<file path="src/rtl/johnson_pkg.sv">
// ----------------------------------------------------------------------------
// johnson_pkg
// Shared definitions for Johnson-code handling: the monitor FSM state type,
// the saturation limit of the error counter, and width-generic helper
// functions (successor, legality, index decode). Packages cannot take
// parameters, so each function works on a MAX_N-bit vector and receives the
// active code width n as an argument. Bits at or above n are ignored.
// ----------------------------------------------------------------------------
package johnson_pkg;

    localparam int         MAX_N       = 32;
    localparam logic [7:0] ERR_CNT_MAX = 8'd255;

    typedef enum logic [1:0] {
        IDLE  = 2'd0,
        HUNT  = 2'd1,
        TRACK = 2'd2
    } jstate_e;

    // Successor in the Johnson sequence: shift left, feed back inverted MSB.
    function automatic logic [MAX_N-1:0] johnson_next(input logic [MAX_N-1:0] q,
                                                     input int               n);
        logic [MAX_N-1:0] r;
        r = '0;
        for (int i = 1; i < MAX_N; i++) begin
            if (i < n) r[i] = q[i-1];
        end
        r[0] = ~q[n-1];
        return r;
    endfunction

    // A Johnson code has at most one 0/1 boundary between adjacent bits.
    function automatic logic johnson_legal(input logic [MAX_N-1:0] q,
                                           input int               n);
        int edges;
        edges = 0;
        for (int i = 0; i < MAX_N - 1; i++) begin
            if ((i < n - 1) && (q[i] != q[i+1])) edges++;
        end
        return (edges <= 1);
    endfunction

    // Fill phase (MSB=0) counts ones; drain phase (MSB=1) counts zeros past N.
    function automatic logic [7:0] johnson_index(input logic [MAX_N-1:0] q,
                                                 input int               n);
        int ones;
        ones = 0;
        for (int i = 0; i < MAX_N; i++) begin
            if ((i < n) && q[i]) ones++;
        end
        if (q[n-1]) return 8'(n + (n - ones));
        else        return 8'(ones);
    endfunction

endpackage

</file>
<file path="src/rtl/johnson_decode.sv">
// ----------------------------------------------------------------------------
// johnson_decode
// Combinational reader for an N-bit Johnson code.
//   q_i     : Johnson code under test
//   legal_o : 1 when q_i is one of the 2N legal Johnson codes
//   idx_o   : state index 0..2N-1 (only meaningful when legal_o=1)
// ----------------------------------------------------------------------------
module johnson_decode
    import johnson_pkg::*;
#(
    parameter int N  = 4,
    parameter int IW = $clog2(2 * N)
) (
    input  logic [N-1:0]  q_i,
    output logic          legal_o,
    output logic [IW-1:0] idx_o
);

    logic [MAX_N-1:0] q_ext;
    logic [7:0]       idx_full;

    assign q_ext    = MAX_N'(q_i);
    assign legal_o  = johnson_legal(q_ext, N);
    assign idx_full = johnson_index(q_ext, N);
    assign idx_o    = IW'(idx_full);

endmodule

</file>
<file path="src/rtl/johnson_code_monitor.sv">
// ----------------------------------------------------------------------------
// johnson_code_monitor
// Samples a Johnson-coded bus on enabled edges, decodes it to a state index,
// and checks legality and sequence continuity.
//   CLK     : clock, rising edge
//   CLR     : asynchronous active-high reset
//   EN      : sample enable
//   Q_IN    : Johnson code under test
//   IDX     : index of last legal sample
//   VALID   : last sample was legal
//   LOCKED  : FSM is in TRACK
//   WRAP    : pulse, all-zeros code accepted as expected successor in TRACK
//   SEQ_ERR : pulse, legal but unexpected code in TRACK
//   ILLEGAL : pulse, non-Johnson code sampled
//   ERR_CNT : saturating count of SEQ_ERR + ILLEGAL events
// ----------------------------------------------------------------------------
module johnson_code_monitor
    import johnson_pkg::*;
#(
    parameter int N        = 4,
    parameter int LOCK_LEN = 2,
    parameter int IW       = $clog2(2 * N)
) (
    input  logic          CLK,
    input  logic          CLR,
    input  logic          EN,
    input  logic [N-1:0]  Q_IN,
    output logic [IW-1:0] IDX,
    output logic          VALID,
    output logic          LOCKED,
    output logic          WRAP,
    output logic          SEQ_ERR,
    output logic          ILLEGAL,
    output logic [7:0]    ERR_CNT
);

    localparam int MW = $clog2(LOCK_LEN + 1);

    jstate_e       state_q;
    logic [N-1:0]  exp_q;
    logic [N-1:0]  exp_d;
    logic [MW-1:0] mcnt_q;
    logic [IW-1:0] idx_q;
    logic          valid_q;
    logic          locked_q;
    logic          wrap_q;
    logic          seq_err_q;
    logic          illegal_q;
    logic [7:0]    err_cnt_q;

    logic          legal;
    logic [IW-1:0] dec_idx;
    logic          match;
    logic          lock_hit;

    johnson_decode #(.N(N), .IW(IW)) u_decode (
        .q_i     (Q_IN),
        .legal_o (legal),
        .idx_o   (dec_idx)
    );

    // Whatever is sampled now, the following sample should be its successor.
    assign exp_d    = N'(johnson_next(MAX_N'(Q_IN), N));
    assign match    = (Q_IN == exp_q);
    assign lock_hit = ((int'(mcnt_q) + 1) == LOCK_LEN);

    // NOTE: all state uses non-blocking assignments so every register sees
    // the pre-edge values of the others, independent of statement order.
    always_ff @(posedge CLK or posedge CLR) begin
        if (CLR) begin
            state_q   <= IDLE;
            exp_q     <= '0;
            mcnt_q    <= '0;
            idx_q     <= '0;
            valid_q   <= 1'b0;
            locked_q  <= 1'b0;
            wrap_q    <= 1'b0;
            seq_err_q <= 1'b0;
            illegal_q <= 1'b0;
            err_cnt_q <= '0;
        end else begin
            // Pulses last one cycle and clear even when EN=0.
            wrap_q    <= 1'b0;
            seq_err_q <= 1'b0;
            illegal_q <= 1'b0;

            if (EN) begin
                if (!legal) begin
                    // IDX keeps the last legal index.
                    illegal_q <= 1'b1;
                    valid_q   <= 1'b0;
                    state_q   <= IDLE;
                    locked_q  <= 1'b0;
                    if (err_cnt_q != ERR_CNT_MAX) err_cnt_q <= err_cnt_q + 8'd1;
                end else begin
                    idx_q   <= dec_idx;
                    valid_q <= 1'b1;
                    exp_q   <= exp_d;
                    case (state_q)
                        IDLE: begin
                            state_q <= HUNT;
                            mcnt_q  <= '0;
                        end
                        HUNT: begin
                            if (match) begin
                                mcnt_q <= MW'(int'(mcnt_q) + 1);
                                if (lock_hit) begin
                                    state_q  <= TRACK;
                                    locked_q <= 1'b1;
                                end
                            end else begin
                                mcnt_q <= '0;
                            end
                        end
                        TRACK: begin
                            if (match) begin
                                wrap_q <= (Q_IN == '0);
                            end else begin
                                // A stalled (repeated) code also lands here.
                                seq_err_q <= 1'b1;
                                state_q   <= HUNT;
                                locked_q  <= 1'b0;
                                mcnt_q    <= '0;
                                if (err_cnt_q != ERR_CNT_MAX) err_cnt_q <= err_cnt_q + 8'd1;
                            end
                        end
                        default: begin
                            state_q  <= IDLE;
                            locked_q <= 1'b0;
                            mcnt_q   <= '0;
                        end
                    endcase
                end
            end
        end
    end

    assign IDX     = idx_q;
    assign VALID   = valid_q;
    assign LOCKED  = locked_q;
    assign WRAP    = wrap_q;
    assign SEQ_ERR = seq_err_q;
    assign ILLEGAL = illegal_q;
    assign ERR_CNT = err_cnt_q;

endmodule

</file>
<file path="config.mk">
export PLATFORM = asap7
export DESIGN_NAME = johnson_code_monitor
export DESIGN_NICKNAME = d
export VERILOG_FILES = /design/src/rtl/johnson_pkg.sv /design/src/rtl/johnson_decode.sv /design/src/rtl/johnson_code_monitor.sv
export SDC_FILE = /design/constraint.sdc
export NUM_CORES = 1
export LEC_CHECK = 0
export BUFFER_PORTS_ARGS = -buffer_cell BUFx3_ASAP7_75t_R
export CAP_MARGIN = 20
export CORE_MARGIN = 1
export CORE_UTILIZATION = 30
export CORNER = TC
export DETAILED_ROUTE_END_ITERATION = 8
export HOLD_SLACK_MARGIN = 8.0
export SLEW_MARGIN = 20
export SYNTH_ARGS = -nofsm -noshare
export SYNTH_HDL_FRONTEND = slang
export SYNTH_SLANG_ARGS = --single-unit
</file>
<file path="constraint.sdc">
# times in ps, capacitances in fF
create_clock -name CLK -period 265 [get_ports CLK]
set_input_delay 26.5 -clock CLK [delete_from_list [all_inputs] [get_ports CLK]]
set_output_delay 26.5 -clock CLK [all_outputs]
set_load 0.5 [all_outputs]
</file>
==> results.ini, run 1 <==
[synth]
syn-cell-area_um2 = 20.5
synth_top_area_cell = DFFASRHQNx1
syn_avg_cell_area_um2 = 0.142
synth.distinct_cells = 34
yosysSeqAreaShare_pct = 44.4
synth-seq-cells = 24
ys_top_cells_by_area = DFFASRHQNx1 (44%), AO21x1 (6.4%), INVx1 (5.8%)
yosysWarningCount = 1
synthCells = 144
synth_top_area_share_pct = 44.4

[finish]
n_fill_cell = 349
syn2layout_area_growth_pct = 32.5
seq_area_um2 = 9.10
fin_nets = 221
multi_input_area_um2 = 9.56
drive_gt1_share_pct = 38.5
fin_util_pct = 40.8
antennaDiodeCount = 0
layoutNonFillerInstCount = 273

[sta]
hold_violations = 0
setup_slack_ps = -15.1
whs_ps = 11.6
drv_slew = 0
max_freq_mhz = 3570
setup_viol = 11
finalClockSkew_ps = 4.58
timing.final.crit_share_pct = 106
slew_headroom_pct = 69.1
min_period_ps = 280
tns_ps = -118
rsz0062_at_grt = true
worstMarginPinSlew_ps = 98.9

[setup_path]
reg2reg_from = exp_q[1]
rr_worst_depth = 6
reg2reg_slack_ps = -15
path_class = flop to flop
crit_fanout = 6
cp-start-kind = flop
crit_required_ps = 305
endpoint_kind = flop
critPathArrivalTime_ps = 320
worstReg2RegEnd = state_q[1]

[floorplanning]
rows = 30
die-area_um2 = 105
ioPinCount = 23
start_util_pct = 30.8
dieHeight_um = 10.3
coreArea_um2 = 66.5
die_w_um = 10.3

[worst_hold_path]
hold_depth = 3
hold_path_end = IDX[0]
hp-class = primary input to flop
min_from = Q_IN[0]

[power]
swShare_pct = 35.2
seqPwrFrac_pct = 39.0
ir_drop_mv = 2.50
powerDensity_nw_per_um2 = 13400
p_comb_share_pct = 47.9
switchingPower_uw = 128
p_leak_nw = 19.2
pwr-share-clk_pct = 13.1
power.internal_uw = 235

[job]
drv_cap = 0

[clock_network]
clockBufferDepth = 2
cts_num_sinks = 24
cts_root_buf = BUFx2
cts_tree = built
htreeDepth = 1
cts_buffers = 3
clock_latency_ps = 50
clkTransAtPathRegs_ps = 43

[detailed_routing]
m4_length_um = 26
wl_per_cell_um = 1.34
drt_iter0_markers = 39
m3_length_um = 173
drt-pass1-iter-count = 4
drtAntennaViolNets = 0
drc = 0
vias = 1463
routed_wl_um = 367
via_per_inst = 5.36
wl_m2_um = 149

[outcome]
violations = negative setup slack
status = finished, violations left

[global_routing]
grt_pass1_vias = 1391
grt_pass1_wl_um = 613
grt_max_degree = 16
grt-ovfl-total = 0
grt_use_total_pct = 4.38

[place]
dp_hpwl_um = 284
io_buffers = 22
dpl.cell_count = 261
gp_congestion = 0.513

## cell families (layout without fill, tap and decap cells)
kind of cell           Yosys count  in the layout  share of synthesized area, %
AO/OA/AOI/OAI                   38             38                          20.1
XOR/XNOR                         8              8                          6.69
buffers and inverters           33             79                          8.97
flip-flops                      24             24                          44.4
other                            1             24                         0.214
AND/OR/NAND/NOR                 40             40                          19.6
## synthesized netlist by cell type (all sizes together)
cell	number
XOR2	4
AOI21	1
AO21	16
OA211	1
AND3	5
OAI21	7
AND2	6
NAND2	7
DFFASRHQN	24
AOI211	1
NOR2	3
AO22	1
XNOR2	4
AO222	1
OR4	2
TIEHI	1
OR5	2
AO32	1
OA21	8
OR2	3
AND4	5
INV	27
BUF	6
AND5	2
NOR3	1
OR3	4
OA221	1
## critical path, stage by stage (launching register included)
cell         delay [ps]
DFFASRHQNx1          71
XOR2x2               38
AND4x2               49
AND3x1               34
OA221x2              29
AND4x1               32
AO21x2               17
## state kept, by name (all words and copies together), names as in the netlist
register and count:
WRAP 1, IDX 3, ILLEGAL 1, SEQ_ERR 1, ERR_CNT 8, state_q 2, mcnt_q 2, VALID 1
exp_q 4, LOCKED 1
## power by group through the flow
stage               clock network, mW  logic [mW]  registers [mW]
CTS                            0.0501       0.173           0.142
detailed placement                  0       0.170           0.146
global placement                    0       0.169           0.145
global route                   0.0518       0.184           0.143
floorplan                           0      0.0991           0.153
finish                         0.0474       0.174           0.142
## layout by cell type (no fill, tap or decap), types with 2 or more instances in the layout
cell / instances
AND2x2: 6
AND3x1: 5
AND4x1: 3
AND4x2: 2
AND5x1: 2
AO21x1: 15
BUFx2: 7
BUFx3: 43
DFFASRHQNx1: 24
INVx1: 26
NAND2x1: 6
NOR2x1: 2
OA21x2: 8
OAI21x1: 7
OR2x2: 3
OR3x1: 4
OR5x1: 2
TIEHIx1: 24
XNOR2x1: 3
XOR2x1: 3
## through the flow
step                cell area [um^2]  power (mW)  setup WS (ps)
floorplan                       21.5       0.252          -20.5
global placement                26.1       0.314          -11.1
detailed placement              26.1       0.315          -14.3
CTS                             26.8       0.364          -20.3
global route                    27.1       0.379          -24.0
finish                          27.1       0.363          -15.1
## final cells by class
cell class              instances  share of cell area, %
tie cells                      24                   3.87
clock buffers                   3                  0.806
clock inverters                 1                  0.269
repair buffers                 48                   15.5
flip-flops and latches         24                   33.5
inverters                      27                   4.40
well taps                      60                   6.44
multi-input cells              86                   35.2
## how the worst max path moves through the flow
stage             start          to  slack, ps  depth (start not counted)
2_1_floorplan  exp_q[1]  ERR_CNT[4]        -20                          7
3_3_place_gp   exp_q[1]  ERR_CNT[4]        -11                          6
3_5_place_dp   exp_q[1]  ERR_CNT[4]        -14                          6
4_1_cts        exp_q[1]  ERR_CNT[4]        -20                          6
5_1_grt        exp_q[1]  ERR_CNT[4]        -24                          6
6_report       exp_q[1]  state_q[1]        -15                          6
## per-layer routing
layer | share of wire (%) | GRT usage [%]
M2 | 41 | 10.6
M3 | 47 | 7.90
M4 | 7.1 | 0.786
M5 | 4.9 | 2.26
M6 | 0 | 0
M7 | 0 | 0
## timing repair
item,CTS,global route
setup endpoints to repair,10,11
endpoints found under the hold margin,15,0
setup buffers,2,2
hold buffers,4,0
gates resized for setup,0,3
pin swaps,5,7
Power figures use the tool's default switching activity.
==> run 2: changes to the inputs <==
clock period = 310 ps   (was 265 ps; I/O delays follow)
==> run 2 against run 1 <==
  * The run now ends clean
  * First-iteration DRC count fell by 5.1%
  * Worst hold slack better by 6.1 ps
  * Sequential power fell by 9.9%
  * Sequential share of layout area grew 2.5 points
  * Die area did not move
  * Global-route usage down 0.24 points
  * Power is 20% lower
  * Critical path depth did not move
  * Via count is 1.4% lower
  * Utilization fell by 2.8 points
==> results.ini, run 2 (synthesis gave the netlist of run 1 again) <==
[power]
ir_drop_mv = 1.93
powerDensity_nw_per_um2 = 11500
p_leak_nw = 16.4

[detailed_routing]
drc = 0
drtAntennaViolNets = 0
drt-pass1-iter-count = 2
drt_iter0_markers = 37
wl_per_cell_um = 1.36
vias = 1442
via_per_inst = 5.70
routed_wl_um = 344

[worst_hold_path]
min_from = Q_IN[0]
hp-class = primary input to flop

[sta]
setup_viol = 0
drv_slew = 0
worstMarginPinSlew_ps = 202
rsz0062_at_grt = false
finalClockSkew_ps = 4.95
max_freq_mhz = 3330
timing.final.crit_share_pct = 97.0
hold_violations = 0
tns_ps = 0
slew_headroom_pct = 36.8
min_period_ps = 301

[setup_path]
crit_fanout = 7
critPathArrivalTime_ps = 334
endpoint_kind = flop
reg2reg_from = exp_q[1]
cp-start-kind = flop
startpoint = exp_q[1]
crit_path_max_incr_delay_ps = 73
cp_cell_sequence = XOR2x2 -> AND4x2 -> NOR3x2 -> OAI21x1 -> OR5x1 -> XNOR2x1
crit_required_ps = 344
path_class = flop to flop
cpMaxStageDelayCell = DFFASRHQNx1

[clock_network]
cts_resized = 0
clock_latency_ps = 51
clkTransAtPathRegs_ps = 42
cts_tree = built
clockBufferDepth = 2
htreeDepth = 1
hold_buffers = 3
cts_setup_buffers = 0
cts_num_sinks = 24
cts_root_buf = BUFx2
cts_buffers = 3

[global_routing]
grt-ovfl-total = 0
grt_max_degree = 25
grt_pass1_vias = 1308
grt_pass1_wl_um = 588
grt_use_total_pct = 4.13

[finish]
final_cell_mix = INVx1 (27), BUFx3 (25), DFFASRHQNx1 (24), TIEHIx1 (24), AO21x1 (15)
fin_area_um2 = 25.3
drive_gt1_share_pct = 31.1
fin_nets = 201
largest_register_ffs = 8
antennaDiodeCount = 0
syn2layout_area_growth_pct = 23.4
final_common_cell = INVx1

[outcome]
status = completed

[floorplanning]
ioPinCount = 23
die_w_um = 10.3
rows = 30
coreArea_um2 = 66.5
dieHeight_um = 10.3
start_util_pct = 30.8
die-area_um2 = 105

[job]
drv_cap = 0

[place]
dp_hpwl_um = 266
gp_congestion = 0.505
io_buffers = 22
place_area_um2 = 24.8

[run 2: changes by cell type in the layout (fill, tap and decap cells not counted), sizes merged]
cell  change
BUF      -20
[run 2: worst max-delay path, delay by kind of cell, from the launching register on]
family / cells / cell delay (ps)
xor+xnor: 2 / 61
flops: 1 / 73
compound gates: 1 / 36
simple gates: 3 / 113
[run 2: per-layer routing]
layer / GRT usage, % / routed length [um] / up-vias / share of wire (%)
M1: - / - / 547 / -
M2: 9.72 / 140 / 799 / 41
M3: 7.49 / 158 / 76 / 46
M4: 0.898 / 28 / 20 / 8.1
M5: 2.26 / 17 / 0 / 4.9
M6: 0 / 0 / 0 / 0
M7: 0 / 0 / - / 0
[run 2: area by class of cell]
type / instances / area (um^2)
Inverter: 27 / 1.18
Tap cell: 60 / 1.75
Clock inverter: 1 / 0.0729
Timing Repair Buffer: 28 / 2.41
Tie cell: 24 / 1.05
Sequential cell: 24 / 9.10
Multi-Input combinational cell: 86 / 9.51
Clock buffer: 3 / 0.219
Fill cell: 338 / 41.2
[run 2: final timing paths]
| kind | end | slack (ps) | depth (start not counted) |
|---|---|---|---|
| worst min register to register | VALID | 54 | 1 |
| worst max-delay path | ERR_CNT[4] | 9 | 6 |
| min in group asynchronous | ERR_CNT[1] | 23 | 2 |
| max in group asynchronous | WRAP | 252 | 2 |
| worst max register to register | ERR_CNT[4] | 9 | 6 |
| worst min-delay path | IDX[0] | 18 | 3 |
[run 2: where the power goes]
part | switching, mW | total (mW) | internal, mW | leakage [nW]
Combinational | 0.0543 | 0.121 | 0.0667 | 11.9
Clock | 0.0292 | 0.0406 | 0.0115 | 0.281
Sequential | 0.0206 | 0.128 | 0.107 | 4.20
[run 2: stage by stage]
stage               instances  utilization [%]  hold slack [ps]  setup WS [ps]  power (mW)
finish                    253             38.0             17.8           9.28       0.290
global route              253             38.0             16.1          0.412       0.303
CTS                       253             38.0             15.5           8.48       0.293
detailed placement        246             37.3             57.6           12.4       0.253
global placement          246             37.3             57.6           16.0       0.252
floorplan                 167                -             38.9           24.4       0.215
==> run 3: changes to the inputs <==
CORE_UTILIZATION = 43   (was 30)
==> run 3 against run 2 <==
  * Register-to-register slack gained 6 ps
  * Sequential share of layout area grew 0.40 points
  * First-iteration DRC count grew 30%
  * Flip-flop and latch count is the same
  * Worst hold slack gained 2.4 ps
  * Clock power shrank 11%
  * Non-clock buffer count grew 1
  * Global-route usage grew 1.8 points
  * Via count shrank 3.1%
  * Sequential power is essentially flat
  * Fmax grew 2.2%
==> results.ini, run 3 (synthesis gave the netlist of run 1 again) <==
[global_routing]
grt_pass1_wl_um = 592
grt-ovfl-total = 0
grt_use_total_pct = 5.89
grt_pass1_vias = 1319
grt_max_degree = 25

[detailed_routing]
drc = 0
drt-pass1-iter-count = 3
via_per_inst = 5.75
routed_wl_um = 349
wl_per_cell_um = 1.44
vias = 1397
drtAntennaViolNets = 0
drt_iter0_markers = 48

[setup_path]
cp-start-kind = flop
rr_worst_depth = 6
crit_fanout = 9
critPathArrivalTime_ps = 325
reg2reg_slack_ps = 16
endpoint_kind = flop
worstReg2RegEnd = ERR_CNT[4]
crit_required_ps = 341
reg2reg_from = exp_q[1]
path_class = flop to flop

[sta]
max_freq_mhz = 3400
setup_viol = 0
hold_violations = 0
min_period_ps = 294
drv_slew = 0
slew_headroom_pct = 35.2
worstMarginPinSlew_ps = 207
timing.final.crit_share_pct = 94.9
tns_ps = 0
rsz0062_at_grt = false
finalClockSkew_ps = 4.51

[place]
gp_congestion = 0.494
io_buffers = 22
place_area_um2 = 24.6
dp_hpwl_um = 267

[clock_network]
cts_tree = built
clkTransAtPathRegs_ps = 39
htreeDepth = 1
cts_buffers = 3
cts_resized = 0
cts_setup_buffers = 0
clock_latency_ps = 48
cts_root_buf = BUFx2
clockBufferDepth = 2
hold_buffers = 3
cts_num_sinks = 24

[finish]
final_common_cell = INVx1
fin_area_um2 = 25.0
final_cell_mix = INVx1 (27), BUFx3 (26), DFFASRHQNx1 (24), TIEHIx1 (24), AO21x1 (15)
largest_register_ffs = 8
n_fill_cell = 241
antennaDiodeCount = 0
syn2layout_area_growth_pct = 22.1
drive_gt1_share_pct = 31.1
fin_nets = 202

[floorplanning]
ioPinCount = 23
start_util_pct = 44.3
coreArea_um2 = 46.3
dieHeight_um = 8.90
rows = 25
die-area_um2 = 79.2
die_w_um = 8.90

[worst_hold_path]
hp-class = primary input to flop
hold_path_end = exp_q[0]
min_from = Q_IN[3]
hold_depth = 3

[power]
ir_drop_mv = 1.81
p_leak_nw = 16.4
powerDensity_nw_per_um2 = 11500

[job]
drv_cap = 0

[outcome]
status = completed

==> run 3: changes by cell type in the layout (fill, tap and decap cells not counted) <==
cell	delta
BUFx3	+1
INVx3	-1
==> run 3: critical path, cell delays in order, from the launching register on <==
cell	delay [ps]
DFFASRHQNx1	72
XOR2x2	38
AND4x2	52
NOR3x2	28
OAI21x1	27
OR5x1	34
XNOR2x1	22
==> run 3: power breakdown <==
part / total (mW) / internal (mW) / switching (mW)
sequential: 0.126 / 0.108 / 0.0186
clock: 0.0361 / 0.0102 / 0.0259
combinational: 0.125 / 0.0682 / 0.0568
==> run 3: how the worst max path moves through the flow <==
stage,end,depth (start not counted),startpoint
3_3_place_gp,ERR_CNT[4],6,exp_q[1]
6_report,ERR_CNT[4],6,exp_q[1]
3_5_place_dp,ERR_CNT[4],6,exp_q[1]
4_1_cts,ERR_CNT[4],6,exp_q[1]
5_1_grt,ERR_CNT[4],6,exp_q[1]
2_1_floorplan,ERR_CNT[4],7,exp_q[1]
==> run 3: layout make-up <==
class	instances	area, um^2	area share, %
Multi-Input combinational cell	86	9.51	38.0
Sequential cell	24	9.10	36.4
Timing Repair Buffer	29	2.49	9.97
Tap cell	50	1.46	5.83
Inverter	27	1.18	4.72
Tie cell	24	1.05	4.20
Clock buffer	3	0.219	0.875
==> run 3: per-layer routing <==
layer	track usage (%)	wire length, um
M2	13.7	143
M3	11.4	172
M4	1.37	21
M5	2.27	12
M6	0	0
M7	0	0
==> run 3: stage by stage <==
step	std cells	utilization, %	worst slack (ps)	power, mW	hold slack, ps
2_1_floorplan	167	-	24.4	0.215	38.9
3_3_place_gp	237	53.1	23.8	0.253	56.9
3_5_place_dp	237	53.1	20.9	0.254	57.6
4_1_cts	243	54.0	17.6	0.290	19.9
5_1_grt	243	54.0	7.80	0.301	18.4
6_report	243	54.0	15.7	0.287	20.1
